Note: the PDK is modified. The flow below ran on ASAP7 with modified .lib files, in which the cells' delays, pin capacitances and power were randomly rescaled. The results are therefore not those of the original ASAP7. The other PDK files (.lef, .gds, wire RC) are unchanged.

<file path="src/rtl/cpu_types_pkg.sv">
// Shared CPU types: word/register widths, opcodes and the MEM-stage state encoding.
package cpu_types_pkg;
  localparam int unsigned WORD_W = 32;

  typedef logic [WORD_W-1:0] word_t;
  typedef logic [4:0]        regbits_t;

  typedef enum logic [5:0] {
    RTYPE = 6'b000000,
    J     = 6'b000010,
    JAL   = 6'b000011,
    BEQ   = 6'b000100,
    ADDI  = 6'b001000,
    LW    = 6'b100011,
    SW    = 6'b101011,
    LL    = 6'b110000,
    SC    = 6'b111000,
    HALT  = 6'b111111
  } opcode_t;

  typedef enum logic [1:0] {RUN, WAIT, HALTED} memstate_t;

  localparam regbits_t LINK_REGNUM = 5'd31;
endpackage

</file>
<file path="src/rtl/mem_stage_if.sv">
// Data-cache request bus between the memory stage (master) and the cache (slave).
interface mem_stage_if #(parameter int unsigned ADDR_W = 32);
  logic              dmemREN;
  logic              dmemWEN;
  logic [ADDR_W-1:0] dmemaddr;
  logic [ADDR_W-1:0] dmemstore;
  logic              dhit;
  logic [ADDR_W-1:0] dmemload;

  modport master (output dmemREN, dmemWEN, dmemaddr, dmemstore,
                  input  dhit, dmemload);
  modport slave  (input  dmemREN, dmemWEN, dmemaddr, dmemstore,
                  output dhit, dmemload);
endinterface

</file>
<file path="src/rtl/mem_stage_link_reg.sv">
// LL/SC reservation: a valid bit plus the linked word address.
module link_reg #(parameter int unsigned ADDR_W = 32) (
  input  logic              CLK,
  input  logic              nRST,
  input  logic              i_set,
  input  logic              i_clr,
  input  logic              i_clr_match,
  input  logic [ADDR_W-1:0] i_addr,
  output logic              o_match
);
  logic              r_valid;
  logic [ADDR_W-1:0] r_addr;

  always_ff @(posedge CLK or negedge nRST) begin
    if (!nRST) begin
      r_valid <= 1'b0;
      r_addr  <= '0;
    end else if (i_set) begin
      r_valid <= 1'b1;
      r_addr  <= i_addr;
    end else if (i_clr || (i_clr_match && r_addr == i_addr)) begin
      r_valid <= 1'b0;
    end
  end

  assign o_match = r_valid && (r_addr == i_addr);
endmodule

</file>
<file path="src/rtl/mem_stage.sv">
// MIPS memory stage: data-cache request, pipeline hold, MEM/WB register and sticky halt.
// Define MEM_STAGE_LLSC_EN to build in the LL/SC link register.
module mem_stage
  import cpu_types_pkg::*;
#(
  parameter int unsigned ADDR_W = 32
) (
  input  logic              CLK,
  input  logic              nRST,
  input  logic [ADDR_W-1:0] pcplus4_in,
  input  logic [ADDR_W-1:0] aluOutport_in,
  input  logic [ADDR_W-1:0] rdat2_in,
  input  regbits_t          rt_in,
  input  regbits_t          rd_in,
  input  opcode_t           InstrOp_in,
  input  logic              MemToReg_in,
  input  logic              RegDst_in,
  input  logic              JType_in,
  input  logic              regWEN_in,
  input  logic              Halt_in,
  input  logic              dMemREN_in,
  input  logic              dMemWEN_in,
  input  logic              flush,
  mem_stage_if.master       dcif,
  output logic              mem_stall,
  output logic [ADDR_W-1:0] wb_dat_out,
  output regbits_t          wsel_out,
  output logic              regWEN_out,
  output logic              halt
);
  memstate_t         r_state, w_next;
  logic              r_halt, r_regwen;
  regbits_t          r_wsel;
  logic [ADDR_W-1:0] r_wb_dat;
  logic              w_live, w_issue, w_sc_block, w_wb_en;
  regbits_t          w_wsel;
  logic [ADDR_W-1:0] w_wb_dat;

  // Flush only kills in RUN; once in WAIT the outstanding request must finish.
  assign w_live = (r_state != HALTED) && !(flush && r_state == RUN);

`ifdef MEM_STAGE_LLSC_EN
  logic w_link_match;

  link_reg #(.ADDR_W(ADDR_W)) u_link_reg (
    .CLK         (CLK),
    .nRST        (nRST),
    .i_set       (dcif.dmemREN && dcif.dhit && InstrOp_in == LL),
    .i_clr       (w_live && !mem_stall && InstrOp_in == SC),
    .i_clr_match (dcif.dmemWEN && dcif.dhit && InstrOp_in == SW),
    .i_addr      (aluOutport_in),
    .o_match     (w_link_match)
  );

  assign w_sc_block = (InstrOp_in == SC) && !w_link_match;
`else
  assign w_sc_block = 1'b0;
`endif

  // nRST gates the request so reset drops it without waiting for an edge.
  assign w_issue        = nRST && w_live && (dMemREN_in || dMemWEN_in) && !w_sc_block;
  assign dcif.dmemWEN   = w_issue && dMemWEN_in;
  assign dcif.dmemREN   = w_issue && dMemREN_in && !dMemWEN_in;
  assign dcif.dmemaddr  = aluOutport_in;
  assign dcif.dmemstore = rdat2_in;
  assign mem_stall      = (dcif.dmemREN || dcif.dmemWEN) && !dcif.dhit;

  always_comb begin
    w_next = r_state;
    unique case (r_state)
      RUN: begin
        if (Halt_in && !flush && !mem_stall) w_next = HALTED;
        else if (mem_stall)                  w_next = WAIT;
      end
      WAIT: begin
        if (!mem_stall) w_next = Halt_in ? HALTED : RUN;
      end
      HALTED:  w_next = HALTED;
      default: w_next = RUN;
    endcase
  end

  always_comb begin
    w_wsel   = JType_in ? LINK_REGNUM : (RegDst_in ? rd_in : rt_in);
    w_wb_dat = JType_in ? pcplus4_in : (MemToReg_in ? dcif.dmemload : aluOutport_in);
    w_wb_en  = regWEN_in && w_live;
`ifdef MEM_STAGE_LLSC_EN
    if (InstrOp_in == SC) w_wb_dat = ADDR_W'(w_link_match);
`else
    if (InstrOp_in == SC) w_wb_en = 1'b0;
`endif
  end

  always_ff @(posedge CLK or negedge nRST) begin
    if (!nRST) r_state <= RUN;
    else       r_state <= w_next;
  end

  always_ff @(posedge CLK or negedge nRST) begin
    if (!nRST) begin
      r_halt   <= 1'b0;
      r_regwen <= 1'b0;
      r_wsel   <= '0;
      r_wb_dat <= '0;
    end else begin
      if (w_next == HALTED) r_halt <= 1'b1;
      if (mem_stall) begin
        r_regwen <= 1'b0;
      end else begin
        r_regwen <= w_wb_en;
        r_wsel   <= w_wsel;
        r_wb_dat <= w_wb_dat;
      end
    end
  end

  assign wb_dat_out = r_wb_dat;
  assign wsel_out   = r_wsel;
  assign regWEN_out = r_regwen;
  assign halt       = r_halt;
endmodule

</file>
<file path="src/flat_wrapper.sv">
// flat-port wrapper written by rule: the top's interface ports become plain ports
module mem_stage_flat import cpu_types_pkg::*;
#(
  parameter int unsigned ADDR_W = 32
)
  (CLK, nRST, pcplus4_in, aluOutport_in, rdat2_in, rt_in, rd_in, InstrOp_in, MemToReg_in, RegDst_in, JType_in, regWEN_in, Halt_in, dMemREN_in, dMemWEN_in, flush, mem_stall, wb_dat_out, wsel_out, regWEN_out, halt, dcif_dmemREN, dcif_dmemWEN, dcif_dmemaddr, dcif_dmemstore, dcif_dhit, dcif_dmemload);
  mem_stage_if #(.ADDR_W(ADDR_W)) dcif_i ();
  input  logic CLK;
  input  logic nRST;
  input  logic [ADDR_W-1:0] pcplus4_in;
  input  logic [ADDR_W-1:0] aluOutport_in;
  input  logic [ADDR_W-1:0] rdat2_in;
  input  regbits_t rt_in;
  input  regbits_t rd_in;
  input  opcode_t InstrOp_in;
  input  logic MemToReg_in;
  input  logic RegDst_in;
  input  logic JType_in;
  input  logic regWEN_in;
  input  logic Halt_in;
  input  logic dMemREN_in;
  input  logic dMemWEN_in;
  input  logic flush;
  output logic mem_stall;
  output logic [ADDR_W-1:0] wb_dat_out;
  output regbits_t wsel_out;
  output logic regWEN_out;
  output logic halt;
  output wire logic [$bits(dcif_i.dmemREN)-1:0] dcif_dmemREN;
  output wire logic [$bits(dcif_i.dmemWEN)-1:0] dcif_dmemWEN;
  output wire logic [$bits(dcif_i.dmemaddr)-1:0] dcif_dmemaddr;
  output wire logic [$bits(dcif_i.dmemstore)-1:0] dcif_dmemstore;
  input wire logic [$bits(dcif_i.dhit)-1:0] dcif_dhit;
  input wire logic [$bits(dcif_i.dmemload)-1:0] dcif_dmemload;
  assign dcif_dmemREN = dcif_i.dmemREN;
  assign dcif_dmemWEN = dcif_i.dmemWEN;
  assign dcif_dmemaddr = dcif_i.dmemaddr;
  assign dcif_dmemstore = dcif_i.dmemstore;
  assign dcif_i.dhit = dcif_dhit;
  assign dcif_i.dmemload = dcif_dmemload;
  mem_stage #(.ADDR_W(ADDR_W)) u_core (.CLK(CLK), .nRST(nRST), .pcplus4_in(pcplus4_in), .aluOutport_in(aluOutport_in), .rdat2_in(rdat2_in), .rt_in(rt_in), .rd_in(rd_in), .InstrOp_in(InstrOp_in), .MemToReg_in(MemToReg_in), .RegDst_in(RegDst_in), .JType_in(JType_in), .regWEN_in(regWEN_in), .Halt_in(Halt_in), .dMemREN_in(dMemREN_in), .dMemWEN_in(dMemWEN_in), .flush(flush), .dcif(dcif_i), .mem_stall(mem_stall), .wb_dat_out(wb_dat_out), .wsel_out(wsel_out), .regWEN_out(regWEN_out), .halt(halt));
endmodule
</file>
<file path="config.mk">
export PLATFORM = asap7
export DESIGN_NAME = mem_stage_flat
export DESIGN_NICKNAME = d
export VERILOG_FILES = /design/src/rtl/cpu_types_pkg.sv /design/src/rtl/mem_stage_if.sv /design/src/rtl/mem_stage_link_reg.sv /design/src/rtl/mem_stage.sv /design/src/flat_wrapper.sv
export SDC_FILE = /design/constraint.sdc
export NUM_CORES = 1
export LEC_CHECK = 0
export ABC_AREA = 1
export BC_NLDM_LIB_FILES = /design/modified/asap7sc7p5t_AO_RVT_FF_nldm_211120.lib /design/modified/asap7sc7p5t_INVBUF_RVT_FF_nldm_220122.lib /design/modified/asap7sc7p5t_OA_RVT_FF_nldm_211120.lib /design/modified/asap7sc7p5t_SIMPLE_RVT_FF_nldm_211120.lib /design/modified/asap7sc7p5t_SEQ_RVT_FF_nldm_220123.lib
export BUFFER_PORTS_ARGS = -buffer_cell BUFx4_ASAP7_75t_R
export CAP_MARGIN = 20
export CORE_MARGIN = 1
export CORE_UTILIZATION = 45
export CORNER = BC
export CTS_CLUSTER_SIZE = 30
export DETAILED_ROUTE_END_ITERATION = 8
export MAX_ROUTING_LAYER = M5
export PLACE_DENSITY = 0.87
export SETUP_SLACK_MARGIN = 50.0
export SYNTH_ARGS = -nofsm -noshare
export SYNTH_HDL_FRONTEND = slang
export SYNTH_SLANG_ARGS = --single-unit
</file>
<file path="constraint.sdc">
# times in ps, capacitances in fF
create_clock -name CLK -period 140 [get_ports CLK]
set_clock_uncertainty 20 [all_clocks]
set_input_delay 7 -clock CLK [delete_from_list [all_inputs] [get_ports CLK]]
set_output_delay 7 -clock CLK [all_outputs]
set_load 1 [all_outputs]
</file>
<file path="asap7_excerpts/config.mk">
# From asap7/config.mk (excerpt)
# A value set with ?= is a default, which the design's own settings replace.
export DONT_USE_CELLS          = *x1p*_ASAP7* *xp*_ASAP7*
export DONT_USE_CELLS          += SDF* ICG*
export PLACE_DENSITY ?= 0.60
export MIN_ROUTING_LAYER       ?= M2
export MIN_CLK_ROUTING_LAYER   ?= M4
export MAX_ROUTING_LAYER       ?= M7
</file>
<file path="asap7_excerpts/tech.lef">
# From asap7/lef/asap7_tech_1x_201209.lef (excerpt)
LAYER M1
  TYPE ROUTING ;
  DIRECTION VERTICAL ;
  PITCH 0.036 ;
  WIDTH 0.018 ;
END M1
LAYER M2
  TYPE ROUTING ;
  DIRECTION HORIZONTAL ;
  WIDTH 0.018 ;
  PITCH 0.045 0.036 ;
END M2
LAYER M3
  TYPE ROUTING ;
  DIRECTION VERTICAL ;
  PITCH 0.036 ;
  WIDTH 0.018 ;
END M3
LAYER M4
  TYPE ROUTING ;
  DIRECTION HORIZONTAL ;
  PITCH 0.048 ;
  WIDTH 0.024 ;
END M4
LAYER M5
  TYPE ROUTING ;
  DIRECTION VERTICAL ;
  PITCH 0.048 ;
  WIDTH 0.024 ;
END M5
LAYER M6
  TYPE ROUTING ;
  DIRECTION HORIZONTAL ;
  PITCH 0.064 ;
  WIDTH 0.032 ;
END M6
LAYER M7
  TYPE ROUTING ;
  DIRECTION VERTICAL ;
  PITCH 0.064 ;
  WIDTH 0.032 ;
  TYPE ROUTING ;
  DIRECTION VERTICAL ;
END M7
# From asap7/lef/asap7sc7p5t_28_R_1x_220121a.lef (excerpt)
SITE asap7sc7p5t
  CLASS CORE ;
  SIZE 0.054 BY 0.270 ;
END asap7sc7p5t
</file>
<file path="asap7_excerpts/setRC.tcl">
# From asap7/setRC.tcl (excerpt)
# Resistance in kohm and capacitance in fF, per um of wire. Final timing uses extracted values instead.
set_layer_rc -layer M2 -resistance 4.62311E-02 -capacitance 1.84542E-01
set_layer_rc -layer M3 -resistance 3.63251E-02 -capacitance 1.53955E-01
set_layer_rc -layer M4 -resistance 2.03083E-02 -capacitance 1.89434E-01
set_layer_rc -layer M5 -resistance 1.93005E-02 -capacitance 1.71593E-01
set_layer_rc -layer M6 -resistance 1.18619E-02 -capacitance 1.76146E-01
set_layer_rc -layer M7 -resistance 1.25311E-02 -capacitance 1.47030E-01
set_wire_rc -signal -resistance 3.23151E-02 -capacitance 1.73323E-01
set_wire_rc -clock -resistance 5.13971E-02 -capacitance 1.44549E-01
</file>
<file path="asap7_excerpts/modified/cells.lib">
/* Modified .lib (not the original ASAP7 values) */
/* An excerpt, not the whole library; the values are the modified ones that the flow read. It holds,
   for a selection of cell families, the type with the most total area after synthesis (run 1). It
   also covers part of the worst setup path after layout (run 1). Some of that path's arcs have
   their delay table, with only the index points near the path's slews and loads. Further tables are
   examples, with their first few index points only. All files have the units and conditions of the
   first. Everything else is left out. */
/* /design/modified/asap7sc7p5t_AO_RVT_FF_nldm_211120.lib (modified) */
library (asap7sc7p5t_AO_RVT_FF_nldm_211120) {
  delay_model : table_lookup;
  capacitive_load_unit (1,ff);
  leakage_power_unit : "1pW";
  time_unit : "1ps";
  voltage_unit : "1V";
  nom_voltage : 0.77;
  lu_table_template (delay_template_7x7_x1) {
    variable_1 : input_net_transition;
    variable_2 : total_output_net_capacitance;
  }
  cell (AOI21x1_ASAP7_75t_R) {
    area : 0.11664;
    leakage_power () {
      value : 77.5609;
    }
    pin (Y) {
      direction : output;
      function : "(!A1 * !B) + (!A2 * !B)";
      timing () {
        related_pin : "A1";
        timing_sense : negative_unate;
        timing_type : combinational;
        cell_rise (delay_template_7x7_x1) {
          index_1 ("5, 10");
          index_2 ("0.36, 0.72");
          values ( \
            "3.46152, 4.06253", \
            "4.00684, 4.67499" \
          );
        }
      }
    }
    pin (A1) {
      direction : input;
      capacitance : 1.64892;
    }
    pin (A2) {
      direction : input;
      capacitance : 1.44939;
    }
    pin (B) {
      direction : input;
      capacitance : 1.65135;
    }
  }
}
/* /design/modified/asap7sc7p5t_INVBUF_RVT_FF_nldm_220122.lib (modified) */
library (asap7sc7p5t_INVBUF_RVT_FF_nldm_211120) {
  lu_table_template (delay_template_7x7_x1) {
    variable_1 : input_net_transition;
    variable_2 : total_output_net_capacitance;
  }
  power_lut_template (power_template_7x7_x1) {
    variable_1 : input_transition_time;
    variable_2 : total_output_net_capacitance;
  }
  cell (BUFx2_ASAP7_75t_R) {
    area : 0.0729;
    leakage_power () {
      value : 148.733;
    }
    pin (Y) {
      direction : output;
      function : "A";
      internal_power () {
        related_pin : "A";
        rise_power (power_template_7x7_x1) {
          index_1 ("5, 10");
          index_2 ("1.44, 2.88");
          values ( \
            "0.225307, 0.235589", \
            "0.218563, 0.227516" \
          );
        }
      }
    }
    pin (A) {
      direction : input;
      capacitance : 0.657828;
    }
  }
  cell (BUFx6f_ASAP7_75t_R) {
    area : 0.1458;
    pin (Y) {
      direction : output;
      function : "A";
      timing () {
        related_pin : "A";
        timing_sense : positive_unate;
        timing_type : combinational;
        cell_rise (delay_template_7x7_x1) {
          index_1 ("5, 10, 20");
          index_2 ("2.88, 5.76");
          values ( \
            "7.15494, 8.24211", \
            "8.16333, 9.24499", \
            "9.78586, 10.8801" \
          );
        }
      }
    }
    pin (A) {
      direction : input;
      capacitance : 1.5198;
    }
  }
  cell (INVx1_ASAP7_75t_R) {
    area : 0.04374;
    leakage_power () {
      value : 54.4691;
    }
    pin (Y) {
      direction : output;
      function : "!A";
    }
    pin (A) {
      direction : input;
      capacitance : 0.64953;
    }
  }
  cell (INVx2_ASAP7_75t_R) {
    area : 0.05832;
    pin (Y) {
      direction : output;
      function : "!A";
      timing () {
        related_pin : "A";
        timing_sense : negative_unate;
        timing_type : combinational;
        cell_rise (delay_template_7x7_x1) {
          index_1 ("10, 20, 40");
          index_2 ("1.44, 2.88");
          values ( \
            "3.2015, 4.34993", \
            "4.21206, 5.74408", \
            "5.59878, 7.62506" \
          );
        }
      }
    }
    pin (A) {
      direction : input;
      capacitance : 1.25443;
    }
  }
}
/* /design/modified/asap7sc7p5t_OA_RVT_FF_nldm_211120.lib (modified) */
library (asap7sc7p5t_OA_RVT_FF_nldm_211120) {
  lu_table_template (delay_template_7x7_x1) {
    variable_1 : input_net_transition;
    variable_2 : total_output_net_capacitance;
  }
  cell (OAI21x1_ASAP7_75t_R) {
    area : 0.11664;
    pin (Y) {
      direction : output;
      function : "(!A1 * !A2) + (!B)";
      timing () {
        related_pin : "A2";
        timing_sense : negative_unate;
        timing_type : combinational;
        cell_fall (delay_template_7x7_x1) {
          index_1 ("5, 10");
          index_2 ("2.88, 5.76, 11.52");
          values ( \
            "5.68928, 8.79714, 14.9941", \
            "6.2363, 9.35777, 15.5494" \
          );
        }
      }
    }
    pin (A1) {
      direction : input;
      capacitance : 1.14007;
    }
    pin (A2) {
      direction : input;
      capacitance : 0.992606;
    }
    pin (B) {
      direction : input;
      capacitance : 1.26858;
    }
  }
  cell (OAI22x1_ASAP7_75t_R) {
    area : 0.1458;
    leakage_power () {
      value : 139.29;
    }
    pin (Y) {
      direction : output;
      function : "(!A1 * !A2) + (!B1 * !B2)";
    }
    pin (A1) {
      direction : input;
      capacitance : 1.10183;
    }
    pin (A2) {
      direction : input;
      capacitance : 1.22837;
    }
    pin (B1) {
      direction : input;
      capacitance : 1.01604;
    }
    pin (B2) {
      direction : input;
      capacitance : 1.14932;
    }
  }
}
/* /design/modified/asap7sc7p5t_SIMPLE_RVT_FF_nldm_211120.lib (modified) */
library (asap7sc7p5t_SIMPLE_RVT_FF_nldm_250407) {
  lu_table_template (delay_template_7x7) {
    variable_1 : input_net_transition;
    variable_2 : total_output_net_capacitance;
  }
  power_lut_template (power_template_7x7) {
    variable_1 : input_transition_time;
    variable_2 : total_output_net_capacitance;
  }
  cell (NAND2x1_ASAP7_75t_R) {
    area : 0.08748;
    cell_leakage_power : 154.078;
    leakage_power () {
      value : 154.078;
    }
    pin (Y) {
      direction : output;
      function : "(!A) + (!B)";
      internal_power () {
        related_pin : "B";
        rise_power (power_template_7x7) {
          index_1 ("5, 10, 20");
          index_2 ("0.72, 1.44, 2.88");
          values ( \
            "0.32633, 0.356784, 0.384649", \
            "0.297632, 0.324054, 0.354787", \
            "0.287487, 0.303293, 0.324499" \
          );
        }
      }
    }
    pin (A) {
      direction : input;
      capacitance : 1.30557;
    }
    pin (B) {
      direction : input;
      capacitance : 1.30747;
    }
  }
  cell (NAND2x2_ASAP7_75t_R) {
    area : 0.1458;
    pin (Y) {
      direction : output;
      function : "(!A) + (!B)";
      timing () {
        related_pin : "A";
        timing_sense : negative_unate;
        timing_type : combinational;
        cell_rise (delay_template_7x7) {
          index_1 ("10, 20");
          index_2 ("2.88, 5.76");
          values ( \
            "7.73738, 10.4175", \
            "9.96533, 12.7615" \
          );
        }
      }
    }
    pin (A) {
      direction : input;
      capacitance : 2.5399;
    }
    pin (B) {
      direction : input;
      capacitance : 2.68833;
    }
  }
  cell (NOR2x1_ASAP7_75t_R) {
    area : 0.08748;
    cell_leakage_power : 52.2951;
    leakage_power () {
      value : 52.2951;
    }
    pin (Y) {
      direction : output;
      function : "(!A * !B)";
    }
    pin (A) {
      direction : input;
      capacitance : 1.45985;
    }
    pin (B) {
      direction : input;
      capacitance : 1.47961;
    }
  }
  cell (NOR2x2_ASAP7_75t_R) {
    area : 0.1458;
    pin (Y) {
      direction : output;
      function : "(!A * !B)";
      timing () {
        related_pin : "B";
        timing_sense : negative_unate;
        timing_type : combinational;
        cell_fall (delay_template_7x7) {
          index_1 ("5, 10");
          index_2 ("1.44, 2.88");
          values ( \
            "4.51846, 5.93517", \
            "5.54944, 7.07378" \
          );
        }
      }
    }
    pin (A) {
      direction : input;
      capacitance : 2.82514;
    }
    pin (B) {
      direction : input;
      capacitance : 2.98362;
    }
  }
  cell (OR3x1_ASAP7_75t_R) {
    area : 0.08748;
    cell_leakage_power : 98.289;
    leakage_power () {
      value : 98.289;
    }
    pin (Y) {
      direction : output;
      function : "(A) + (B) + (C)";
      timing () {
        related_pin : "A";
        timing_sense : positive_unate;
        timing_type : combinational;
        cell_rise (delay_template_7x7) {
          index_1 ("5, 10, 20");
          index_2 ("0.72, 1.44");
          values ( \
            "6.29088, 7.60164", \
            "7.17709, 8.4895", \
            "8.38757, 9.71888" \
          );
        }
      }
    }
    pin (A) {
      direction : input;
      capacitance : 0.732138;
    }
    pin (B) {
      direction : input;
      capacitance : 0.686769;
    }
    pin (C) {
      direction : input;
      capacitance : 0.72382;
    }
  }
  cell (TIEHIx1_ASAP7_75t_R) {
    area : 0.04374;
    cell_leakage_power : 0.838901;
    leakage_power () {
      value : 0.838901;
    }
    pin (H) {
      direction : output;
      function : "1";
    }
  }
}
/* /design/modified/asap7sc7p5t_SEQ_RVT_FF_nldm_220123.lib (modified) */
library (asap7sc7p5t_SEQ_RVT_FF_nldm_220123) {
  lu_table_template (delay_template_7x7) {
    variable_1 : input_net_transition;
    variable_2 : total_output_net_capacitance;
  }
  power_lut_template (passive_power_template_7x1) {
    variable_1 : input_transition_time;
  }
  cell (DFFASRHQNx1_ASAP7_75t_R) {
    area : 0.37908;
    leakage_power () {
      value : 234.525;
    }
    pin (QN) {
      direction : output;
      function : "IQN";
      timing () {
        related_pin : "CLK";
        timing_sense : non_unate;
        timing_type : rising_edge;
        cell_fall (delay_template_7x7) {
          index_1 ("10, 20");
          index_2 ("1.44, 2.88, 5.76");
          values ( \
            "31.0636, 35.7379, 42.8644", \
            "33.1327, 37.8133, 44.9402" \
          );
        }
      }
    }
    pin (CLK) {
      direction : input;
      capacitance : 0.548436;
      internal_power () {
        when : "(!D * !RESETN * !SETN * !QN)";
        rise_power (passive_power_template_7x1) {
          index_1 ("5, 10, 20");
          values ( \
            "0.411435, 0.405482, 0.399716" \
          );
        }
      }
    }
    pin (D) {
      direction : input;
      capacitance : 0.679538;
    }
    pin (RESETN) {
      direction : input;
      capacitance : 0.875171;
    }
    pin (SETN) {
      direction : input;
      capacitance : 1.26926;
    }
    ff (IQN,IQNN) {
      clear : "!SETN";
      clocked_on : "CLK";
      next_state : "!D";
      preset : "!RESETN";
    }
  }
}
</file>
Results with the modified .lib:
; Yosys cells after proc, flatten, opt, wreduce, memory -nomap -nowiden
; Cells that the tools add are included.
[word_totals]
output_inout_bits = 106
inputBits = 155
register_bits = 41
word_cells = 40
[classes]
muxes = 11
n_eq_ne = 5
reduce_logical = 19
[op_table]
columns = cell, n
row1 = 32-bit two-way mux, 2
row2 = 1-bit logical AND, 11
row3 = 5-bit two-way mux, 2
row4 = 2-bit two-way mux, 4
row5 = "6-bit == test, second input constant", 1
row6 = 2-bit one-hot mux with 3 select lines, 1
row7 = 1-bit zero test, 5
row8 = "2-bit == test, second input constant", 2
row9 = "2-bit by 1-bit == test with 1-bit output, second input constant", 1
row10 = 2-bit zero test, 1
row11 = 1-bit logical OR, 2
row12 = 1-bit two-way mux, 2
row13 = "2-bit != test, second input constant", 1

; Depth between registers and ports, before layout
; Gate-level depths: netlist (run 1).
[depth]
word_depth = 15
ltp_mapped = 8
depth_no_buf = 6

; Least setup slack after synthesis (run 1)
; OpenSTA, ideal clock, no wires.
[synth_path]
path_kind = register to register
startpoint = register u_core.r_state[1]
endpoint = register u_core.r_wb_dat[15] (netlist: u_core.wb_dat_out[15])
period_less_slack_ps = 121.4
arrival_ps = 90.6
slack_ps = 18.6
path_stages_with_launch = 9
cell_sequence = DFFASRHQNx1 -> INVx2 -> OAI21x1 -> NAND2x2 -> NOR2x2 -> INVx2 -> BUFx6f -> BUFx12f -> OAI21x1
[synth_between]
elab_chain_cells = 10
elab_cells_between_ends = 12
[synth_lines]
columns = item, line
row1 = from (decl), mem_stage.sv:31  ; memstate_t r_state, w_next;
row2 = from (signal assigned), mem_stage.sv:96  ; else r_state <= w_next;
row3 = 2-bit zero test, mem_stage.sv:40  ; assign w_live = (r_state != HALTED) && !(flush && r_state == RUN);
row4 = 1-bit logical AND, mem_stage.sv:40
row5 = 1-bit zero test, mem_stage.sv:40
row6 = 1-bit logical AND (*), mem_stage.sv:40
row7 = 1-bit logical AND (*) (2 in series), mem_stage.sv:61  ; assign w_issue = nRST && w_live && (dMemREN_in || dMemWEN_in) && !w_sc_block;
row8 = 1-bit logical AND (2 in series), mem_stage.sv:63  ; assign dcif.dmemREN = w_issue && dMemREN_in && !dMemWEN_in;
row9 = 1-bit logical OR (*), mem_stage.sv:66  ; assign mem_stall = (dcif.dmemREN || dcif.dmemWEN) && !dcif.dhit;
row10 = 1-bit logical AND (*), mem_stage.sv:66
row11 = named net mem_stall, flat_wrapper.sv:24  ; output logic mem_stall;
row12 = to (signal assigned), mem_stage.sv:112  ; r_wb_dat <= w_wb_dat;
row13 = to (decl), mem_stage.sv:34  ; logic [ADDR_W-1:0] r_wb_dat;
; The timed path passes the listed nets; every way through them passes the cells marked *.
; A chain may end at the register's enable or synchronous reset.

; Final worst setup path (run 1)
[layout_path]
startpoint = register u_core.r_state[1]
endpoint = output port mem_stall
[layout_between]
elab_chain_cells = 10
elab_cells_between_ends = 12
[layout_lines]
columns = item, line
row1 = 2-bit zero test, mem_stage.sv:40
row2 = 1-bit logical AND, mem_stage.sv:40
row3 = 1-bit zero test, mem_stage.sv:40
row4 = 1-bit logical AND (*), mem_stage.sv:40
row5 = 1-bit logical AND (*) (2 in series), mem_stage.sv:61
row6 = 1-bit logical AND (2 in series), mem_stage.sv:63
row7 = 1-bit logical OR (*), mem_stage.sv:66
row8 = 1-bit logical AND (*), mem_stage.sv:66
row9 = to (decl), flat_wrapper.sv:24
; Every way passes the cells marked *; elsewhere a longest branch is shown, timed or not.

; Cells and area after synthesis (run 1), for the excerpt's cell types
[synth_cells_by_type]
columns = lib_cell, n, total_area_um2
row1 = DFFASRHQNx1, 41, 15.542
row2 = NAND2x1, 103, 9.010
row3 = BUFx2, 87, 6.342
row4 = OAI22x1, 37, 5.395
row5 = OAI21x1, 42, 4.899
row6 = AOI21x1, 33, 3.849
row7 = INVx1, 83, 3.630
row8 = NOR2x1, 8, 0.700
row9 = INVx2, 3, 0.175
row10 = BUFx6f, 1, 0.146
row11 = NAND2x2, 1, 0.146
row12 = NOR2x2, 1, 0.146
row13 = OR3x1, 1, 0.087
row14 = TIEHIx1, 1, 0.044
row15 = other types (4), 10, 1.298
row16 = total, 452, 51.409

; Worst setup path after layout (run 1), arc by arc
; Loads are pin plus wire capacitance. Wire resistance can move a delay away from a plain table lookup.
[layout_path_start]
path_kind = register to output
launch_clock_arrival_ps = 28.0
[layout_path_arcs]
columns = lib_cell, arc, edge_in_out, wire_delay_in_ps, input_slew_ps, fanout, load_fF, cell_delay_ps
row1 = DFFASRHQNx1, CLK -> QN, rise -> fall, 0.0, 14.4, 2, 2.42, 35.0
row2 = INVx2, A -> Y, fall -> rise, 0.2, 18.5, 2, 2.42, 4.9
row3 = OAI21x1, A2 -> Y, rise -> fall, 0.3, 6.4, 2, 4.03, 6.7
row4 = NAND2x2, A -> Y, fall -> rise, 0.8, 13.8, 4, 5.57, 10.8
row5 = BUFx6f, A -> Y, rise -> rise, 0.7, 15.9, 1, 3.18, 9.1
row6 = NOR2x2, B -> Y, rise -> fall, 0.3, 4.5, 2, 2.48, 5.3
row7 = BUFx4f, A -> Y, fall -> fall, 0.3, 10.3, 1, 1.75, 8.7
[layout_path_end]
arrival_ps = 111.7
t_required_ps = 113.0
slack_ps = 1.3

Results with the modified .lib:
==> reports/qor.txt, run 1 <==
=================================================================================================
Drt first pass iters ...............................................................            4
Multi-input combinational cell area ................................................    24.89 um2
Post-synthesis sequential element count ............................................           41
Clock Root Buffer .................................................................. BUFx4_ASAP7_75t_R
Number of antenna repair diodes ....................................................            0
Number of distinct library cell variants in the gate-level netlist after synthesis .           18
Cells after synthesis ..............................................................          452
Proportion of power drawn by the clock network .....................................        19.4%
Via count normalized by instance count .............................................        6.047
Total track usage ..................................................................       16.54%
Final #Nets ........................................................................        1,171
Clock tree buffer depth ............................................................            2
Final wirelength ...................................................................     2.423 mm
Critical path required time ........................................................       113 ps
Setup repair after global routing missed its margin ................................          yes
Critical setup path kind ........................................................... flop to output pin
Clock tree from TritonCTS ..........................................................        built
Endpoint arrival time on the critical path .........................................       112 ps
CP Launch Type .....................................................................         flop
Mean routed wirelength per cell ....................................................     2.213 um
PD cells ........................................................................... 17,550 nW/um2
Number of top-level pins ...........................................................          261
Run status ......................................................................... finished, violations left
H-tree levels ......................................................................            2
P_leak .............................................................................     109.9 nW
Insertion delay of the later-clocked pin in the worst-skew pair ....................        28 ps
Main area contributors after synthesis ............................................. DFFASRHQNx1_ASAP7_75t_R 30%, NAND2x1_ASAP7_75t_R 18%, BUFx2_ASAP7_75t_R 12%
Post-Layout Cell Count .............................................................        1,095
Row Count ..........................................................................           39
Avg Cell Area, Syn .................................................................   0.1137 um2
Total gr overflow ..................................................................            0
# placed instances .................................................................          691
Violation count after the first detailed-route iteration ...........................           63
Summed negative setup slack over all endpoints .....................................         0 ps
Switching power summed over all nets ...............................................    0.6147 mW
Worst IR Drop VDD ..................................................................    0.01012 V
Slowest library cell on the worst path ............................................. DFFASRHQNx1_ASAP7_75t_R
Initial Utilization ................................................................       45.89%
Share of the cycle needed by the critical path after routing .......................       99.04%
Total number of vias ...............................................................        6,621
Die Width ..........................................................................     12.69 um
Routability congestion estimate from global placement ..............................       0.5796
Switching power as a share of total power ..........................................       33.84%
Sequential share of the synthesized area ...........................................       30.23%
Combinational power share ..........................................................        52.2%
Count of warnings emitted by yosys .................................................            1
Total of fill cells in the finished design .........................................          304
Cell-by-cell listing of the critical path .......................................... INVx2 -> OAI21x1 -> NAND2x2 -> BUFx6f -> NOR2x2 -> BUFx4f
Clock-pin slew of the registers on the worst-case setup and hold paths .............        14 ps
HPWL after DPL .....................................................................     1.092 mm
Dominant cell type by area after synthesis ......................................... DFFASRHQNx1_ASAP7_75t_R
Yosys top cell area share ..........................................................       30.23%
Largest net degree at the start of global routing ..................................           42
Flop pwr share .....................................................................        28.3%
Clock period minus worst slack .....................................................     138.7 ps
Final-report setup violation count .................................................            0
Final ANT Viol Nets ................................................................            0
Cell family contributing the most delay on the critical path .......................   flip-flops
Pins over their slew limit .........................................................            0
Count of buffer and inverter cells on the critical path ............................            3
Synth-to-layout area growth ........................................................       101.3%
Worst Tran Pin Value ...............................................................     113.6 ps
Via count of the first global-routing pass .........................................        5,523
Maximum fanout count along the critical path .......................................            4
Standard cell core area ............................................................    112.0 um2
Crit path capture type .............................................................   output pin
Min-Delay Path Class ............................................................... primary input to flop
Max Clock Freq .....................................................................     7212 MHz
Worst relative slew slack ..........................................................       64.51%
Violated checks .................................................................... negative hold slack
Sequential cell area ...............................................................    15.54 um2
Worst Hold Margin ..................................................................    -20.67 ps
I/O Buffers ........................................................................          196
Post-route DRC .....................................................................            0
First-pass GRT wire length .........................................................     2.651 mm
Fraction of layout instances using a drive strength above 1 ........................       61.26%
Endpoints failing hold .............................................................           38
CTS sink count .....................................................................           41
Critical Path Max Stage Delay ......................................................        35 ps
Y dimension of the die .............................................................     12.69 um
Power Internal .....................................................................     1.202 mW
Die outline area ...................................................................    161.0 um2
Max-capacitance violation count ....................................................            0
Cts bufs inserted ..................................................................            5
Cell Area, Synth ...................................................................    51.41 um2
=================================================================================================
[sequential cells by signal, summed over array words and instances (netlist names)]
name	flops
u_core.wsel_out	5
u_core.halt	1
u_core.wb_dat_out	32
u_core.r_state	2
u_core.regWEN_out	1
[routing by layer]
metal  global-route usage (%)  up-vias  wire length, um
M1                          -     2419                -
M2                      22.83     3355              647
M3                      28.81      671             1342
M4                      5.718      176              277
M5                      4.106        0              155
M6                          -        0                0
M7                          -        -                0
[final timing paths]
path                                                     start                           endpoint  slack (ps)  depth (start not counted)
worst max-delay path               u_core.r_state[1]$_DFF_PN0_                          mem_stall           1                          6
worst min-delay path                          aluOutport_in[0]   u_core.wb_dat_out[0]$_DFFE_PN0N_         -21                          5
worst max register to register     u_core.r_state[1]$_DFF_PN0_  u_core.wb_dat_out[19]$_DFFE_PN0N_           2                          9
worst min register to register  u_core.wsel_out[1]$_DFFE_PN0N_     u_core.wsel_out[1]$_DFFE_PN0N_          13                          2
max in group asynchronous                                 nRST  u_core.wb_dat_out[15]$_DFFE_PN0N_          65                          5
min in group asynchronous                                 nRST  u_core.wb_dat_out[19]$_DFFE_PN0N_           2                          5
[power groups by stage]
stage	clock (mW)	sequential, mW	combinational, mW
after global placement	0	0.528	0.563
after global routing	0.360	0.517	0.975
after detailed placement	0	0.529	0.569
final	0.353	0.515	0.949
after floorplan	0	0.524	0.328
after CTS	0.342	0.514	0.771
[final cells by class]
| type | instances | area share, % |
|---|---|---|
| tap | 78 | 2.198 |
| timing repair buffer | 609 | 52.28 |
| tie | 41 | 1.733 |
| multi-input combinational | 232 | 24.05 |
| inverter | 86 | 3.733 |
| sequential | 41 | 15.02 |
| clock inverter | 1 | 0.04227 |
| clock buffer | 7 | 0.9439 |
[what timing repair did]
item / CTS / global route
setup buffers: 45 / 11
setup endpoints to repair: 83 / 83
gates cloned: 4 / 3
pin swaps: 5 / 5
resized for setup: 67 / 12
endpoints found under the hold margin: 114 / 60
hold buffers: 150 / 183
[worst min-delay path: stages]
cell	delay (ps)
BUFx4_ASAP7_75t_R	10
NAND2x1_ASAP7_75t_R	7
AOI21x1_ASAP7_75t_R	5
OAI22x1_ASAP7_75t_R	4
OAI21x1_ASAP7_75t_R	3
[cell usage in the layout (no fill, tap or decap), drive strengths merged]
cell | netlist | routed
AO21 | 5 | 5
AOI21 | 33 | 33
BUF | 92 | 616
DFFASRHQN | 41 | 41
INV | 86 | 87
NAND2 | 104 | 104
NAND3 | 1 | 1
NOR2 | 9 | 9
OAI21 | 42 | 42
OAI22 | 37 | 37
OR3 | 1 | 1
TIEHI | 1 | 41
[logic make-up (layout without fill, tap and decap cells)]
family	Yosys count	count (layout)	share of synthesized area [%]
other cells	1	41	0.08508
flops	41	41	30.23
compound gates	117	117	28.36
buf+inv	178	703	21.38
simple gates	115	115	19.94
[per-stage QoR]
step                hold slack [ps]  instance area, um2  utilization, %  setup WS (ps)  total power [mW]
floorplan                    -25.51               53.16               -          19.37            0.8520
global placement             -5.976               70.20           62.67          12.53             1.091
detailed placement           -5.976               70.20           62.67          9.819             1.098
CTS                          -28.13               88.49           78.99          6.092             1.627
global route                 -20.23               103.5           92.39       -0.04239             1.851
finish                       -20.67               103.5           92.39          1.341             1.817
[synth_stat cells (all sizes together)]
library cell / n
NAND3: 1
OR3: 1
OAI21: 42
NOR2: 9
INV: 86
OAI22: 37
DFFASRHQN: 41
AO21: 5
AOI21: 33
NAND2: 104
TIEHI: 1
BUF: 92
(Power assumes the default switching activity.)
==> run 2, diff against run 1 <==
ABC_AREA = unset   (was 1)
CAP_MARGIN = unset   (was 20)
CORE_UTILIZATION = 43   (was 45)
PLACE_DENSITY = 0.86   (was 0.87)
Results with the modified .lib:
==> run 2 against run 1 <==
The flow finishes with violations (negative hold slack, negative setup slack); sequential cell count unchanged; register-to-register slack got worse by 3 ps; non-clock buffer count decreased by 89; synthesized cell count decreased by 9.1%; via count decreased by 11%; critical endpoint is now dcif_dmemREN; highest routed layer unchanged.
==> reports/qor.txt, run 2 <==
=================================================================================================
Final ANT Viol Nets ................................................................            0
PD cells ........................................................................... 18,090 nW/um2
Total track usage ..................................................................       16.51%
Most common cell after layout, fill and taps aside ................................. BUFx2_ASAP7_75t_R
Placed cell area ...................................................................    64.46 um2
First-pass GRT wire length .........................................................     2.474 mm
Commonest non-fill, non-tap cells in the layout .................................... 278 x BUFx2_ASAP7_75t_R, 154 x BUFx4_ASAP7_75t_R, 92 x AO21x1_ASAP7_75t_R
Pins over their slew limit .........................................................            0
Yosys top cell area share ..........................................................       33.90%
Total number of vias ...............................................................        5,878
Number of top-level pins ...........................................................          261
Share of the cycle needed by the critical path after routing .......................       103.6%
Summed negative setup slack over all endpoints .....................................    -5.875 ps
Post-route total power .............................................................     1.631 mW
Endpoints failing hold .............................................................            1
Insertion delay of the later-clocked pin in the worst-skew pair ....................        25 ps
I/O Buffers ........................................................................          196
Largest net degree at the start of global routing ..................................           34
Worst relative slew slack ..........................................................       87.77%
Post-Layout Cell Count .............................................................          960
Count of warnings emitted by yosys .................................................            1
Clock period minus worst slack .....................................................     145.0 ps
Mean routed wirelength per cell ....................................................     2.114 um
Share of synthesized registers carrying an async set or reset ......................       100.0%
Post-synthesis sequential element count ............................................           41
Fraction of layout instances using a drive strength above 1 ........................       68.40%
Synth-to-layout area growth ........................................................       96.57%
Setup repair after global routing missed its margin ................................          yes
Max Clock Freq .....................................................................     6896 MHz
Standard cell core area ............................................................    102.5 um2
Max-capacitance violation count ....................................................            0
CTS sink count .....................................................................           41
P_leak .............................................................................     93.94 nW
Violation count after the first detailed-route iteration ...........................          121
Post-route cell area ...............................................................    90.13 um2
Die outline area ...................................................................    151.9 um2
Final #Nets ........................................................................        1,040
Flop pwr share .....................................................................        31.5%
Final wirelength ...................................................................     2.029 mm
Commonest register cell after synthesis ............................................ DFFASRHQNx1_ASAP7_75t_R
Maximum fanout count along the critical path .......................................            3
# placed instances .................................................................          645
Clock Root Buffer .................................................................. BUFx2_ASAP7_75t_R
Post-route DRC .....................................................................            0
Drt first pass iters ...............................................................            4
Avg Cell Area, Syn .................................................................   0.1116 um2
Via count of the first global-routing pass .........................................        5,238
Worst Tran Pin Value ...............................................................     39.14 ps
Cell-by-cell listing of the critical path .......................................... INVx2 -> OAI21x1 -> BUFx6f -> AND4x1 -> BUFx4f
Count of buffer and inverter cells on the critical path ............................            3
Critical setup path kind ........................................................... flop to output pin
Number of distinct library cell variants in the gate-level netlist after synthesis .           22
Power Internal .....................................................................     1.107 mW
Endpoint arrival time on the critical path .........................................       118 ps
Final-report setup violation count .................................................            4
Cell family contributing the most delay on the critical path .......................   flip-flops
Crit path capture type .............................................................   output pin
Initial Utilization ................................................................       44.74%
H-tree levels ......................................................................            2
Run status ......................................................................... finished, violations left
Y dimension of the die .............................................................     12.33 um
Routability congestion estimate from global placement ..............................       0.5987
Dominant cell type by area after synthesis ......................................... DFFASRHQNx1_ASAP7_75t_R
Slack of the critical path .........................................................    -5.012 ps
Critical Path Max Stage Delay ......................................................        37 ps
Combinational power share ..........................................................        53.3%
Worst IR Drop VDD ..................................................................   0.008176 V
Row Count ..........................................................................           37
Sequential share of the synthesized area ...........................................       33.90%
Switching power summed over all nets ...............................................    0.5237 mW
Cts bufs inserted ..................................................................            5
Cells after synthesis ..............................................................          411
Detailed-routed wire length on M4 ..................................................       256 um
Flip-flop count of the largest register after layout ...............................           32
HPWL after DPL .....................................................................     1.033 mm
Worst setup slack after placement ..................................................     9.969 ps
CP Launch Type .....................................................................         flop
M2 WL ..............................................................................       580 um
Slowest library cell on the worst path ............................................. DFFASRHQNx1_ASAP7_75t_R
Layout Utilization .................................................................       87.94%
Via count normalized by instance count .............................................        6.123
Leading cell types by count after synthesis ........................................ 92 x AO21x1_ASAP7_75t_R, 87 x BUFx2_ASAP7_75t_R, 65 x AND2x2_ASAP7_75t_R, 50 x INVx1_ASAP7_75t_R, 41 x DFFASRHQNx1_ASAP7_75t_R
Die Width ..........................................................................     12.33 um
Cell with the most instances after synthesis ....................................... AO21x1_ASAP7_75t_R
Violated checks .................................................................... negative hold slack, negative setup slack
Worst Hold Margin ..................................................................  -0.02037 ps
Main area contributors after synthesis ............................................. DFFASRHQNx1_ASAP7_75t_R 34%, AO21x1_ASAP7_75t_R 18%, BUFx2_ASAP7_75t_R 14%
WL M3 ..............................................................................     1.054 mm
Clock tree from TritonCTS ..........................................................        built
Switching power as a share of total power ..........................................       32.12%
Critical path required time ........................................................       113 ps
Min-Delay Path Class ............................................................... primary input to flop
Proportion of power drawn by the clock network .....................................        15.2%
Total gr overflow ..................................................................            0
Cell Area, Synth ...................................................................    45.85 um2
Clock tree buffer depth ............................................................            2
Clock-pin slew of the registers on the worst-case setup and hold paths .............        21 ps
Number of antenna repair diodes ....................................................            0
=================================================================================================
run 2: changes by cell type after synthesis, moves of 4 or more:
| cell | previous run | this run |
|---|---|---|
| AND2x2_ASAP7_75t_R | 0 | 65 |
| BUFx4f_ASAP7_75t_R | 0 | 4 |
| INVx1_ASAP7_75t_R | 83 | 50 |
| AO21x1_ASAP7_75t_R | 5 | 92 |
| AOI21x1_ASAP7_75t_R | 33 | 5 |
| AND4x1_ASAP7_75t_R | 0 | 39 |
| NOR2x1_ASAP7_75t_R | 8 | 0 |
| AO21x2_ASAP7_75t_R | 0 | 4 |
| OAI22x1_ASAP7_75t_R | 37 | 0 |
| OA211x2_ASAP7_75t_R | 0 | 5 |
| OAI21x1_ASAP7_75t_R | 42 | 1 |
| NAND2x1_ASAP7_75t_R | 103 | 7 |
run 2: final timing paths:
check / from / to / slack (ps) / cells past startpoint
max: u_core.r_state[1]$_DFF_PN0_ / dcif_dmemREN / -5 / 5
min: dMemREN_in / u_core.wsel_out[4]$_DFFE_PN0N_ / -0.02 / 4
max reg2reg: u_core.r_state[0]$_DFF_PN0_ / u_core.wb_dat_out[9]$_DFFE_PN0N_ / -0.3 / 5
min reg2reg: u_core.r_state[1]$_DFF_PN0_ / u_core.halt$_DFFE_PN0P_ / 18 / 2
max in group asynchronous: nRST / u_core.wsel_out[3]$_DFFE_PN0N_ / 69 / 6
min in group asynchronous: nRST / u_core.wb_dat_out[22]$_DFFE_PN0N_ / 2 / 5
run 2: area by class of cell:
cell class,count,area [um2]
Fill cell,362,12.36
Sequential cell,41,15.54
Inverter,51,2.260
Clock buffer,6,0.5395
Tap cell,74,2.158
Clock inverter,2,0.1312
Tie cell,41,1.793
Timing Repair Buffer,520,46.55
Multi-Input combinational cell,225,21.16
run 2: tightest hold or removal path: cells and delay by family:
kind | cells | cell delay, ps
buffers and inverters | 1 | 10
AND/OR/NAND/NOR | 1 | 22
AO/OA/AOI/OAI | 2 | 17
run 2: repair_timing:
| item | in CTS | in global routing |
|---|---|---|
| setup buffers | 21 | 8 |
| setup endpoints to repair | 83 | 83 |
| pin swaps | 16 | 14 |
| hold buffers | 137 | 136 |
| hold endpoints to repair | 113 | 40 |
| cloned | 3 | 2 |
| gates resized for setup | 68 | 13 |
run 2: layer usage:
metal  vias to the layer above  GRT usage, %  share of wire [%]
M1                        2195             -                  -
M2                        2942         24.41                 29
M3                         592         26.35                 52
M4                         149         5.607                 13
M5                           0         5.741                6.8
M6                           0             -                  0
M7                           -             -                  0
run 2: logic make-up (layout without fill, tap and decap cells):
family / count (synthesis) / in the layout / share of synthesized area [%]
flip-flops: 41 / 41 / 33.90
buffers and inverters: 144 / 579 / 20.25
AO/OA/AOI/OAI: 110 / 110 / 22.07
AND/OR/NAND/NOR: 115 / 115 / 23.69
other: 1 / 41 / 0.09539
run 2: power by group through the flow:
stage / combinational, mW / clock, mW / sequential [mW]
floorplan: 0.336 / 0 / 0.524
global placement: 0.564 / 0 / 0.526
detailed placement: 0.570 / 0 / 0.527
CTS: 0.734 / 0.241 / 0.514
global route: 0.893 / 0.258 / 0.515
finish: 0.869 / 0.248 / 0.514
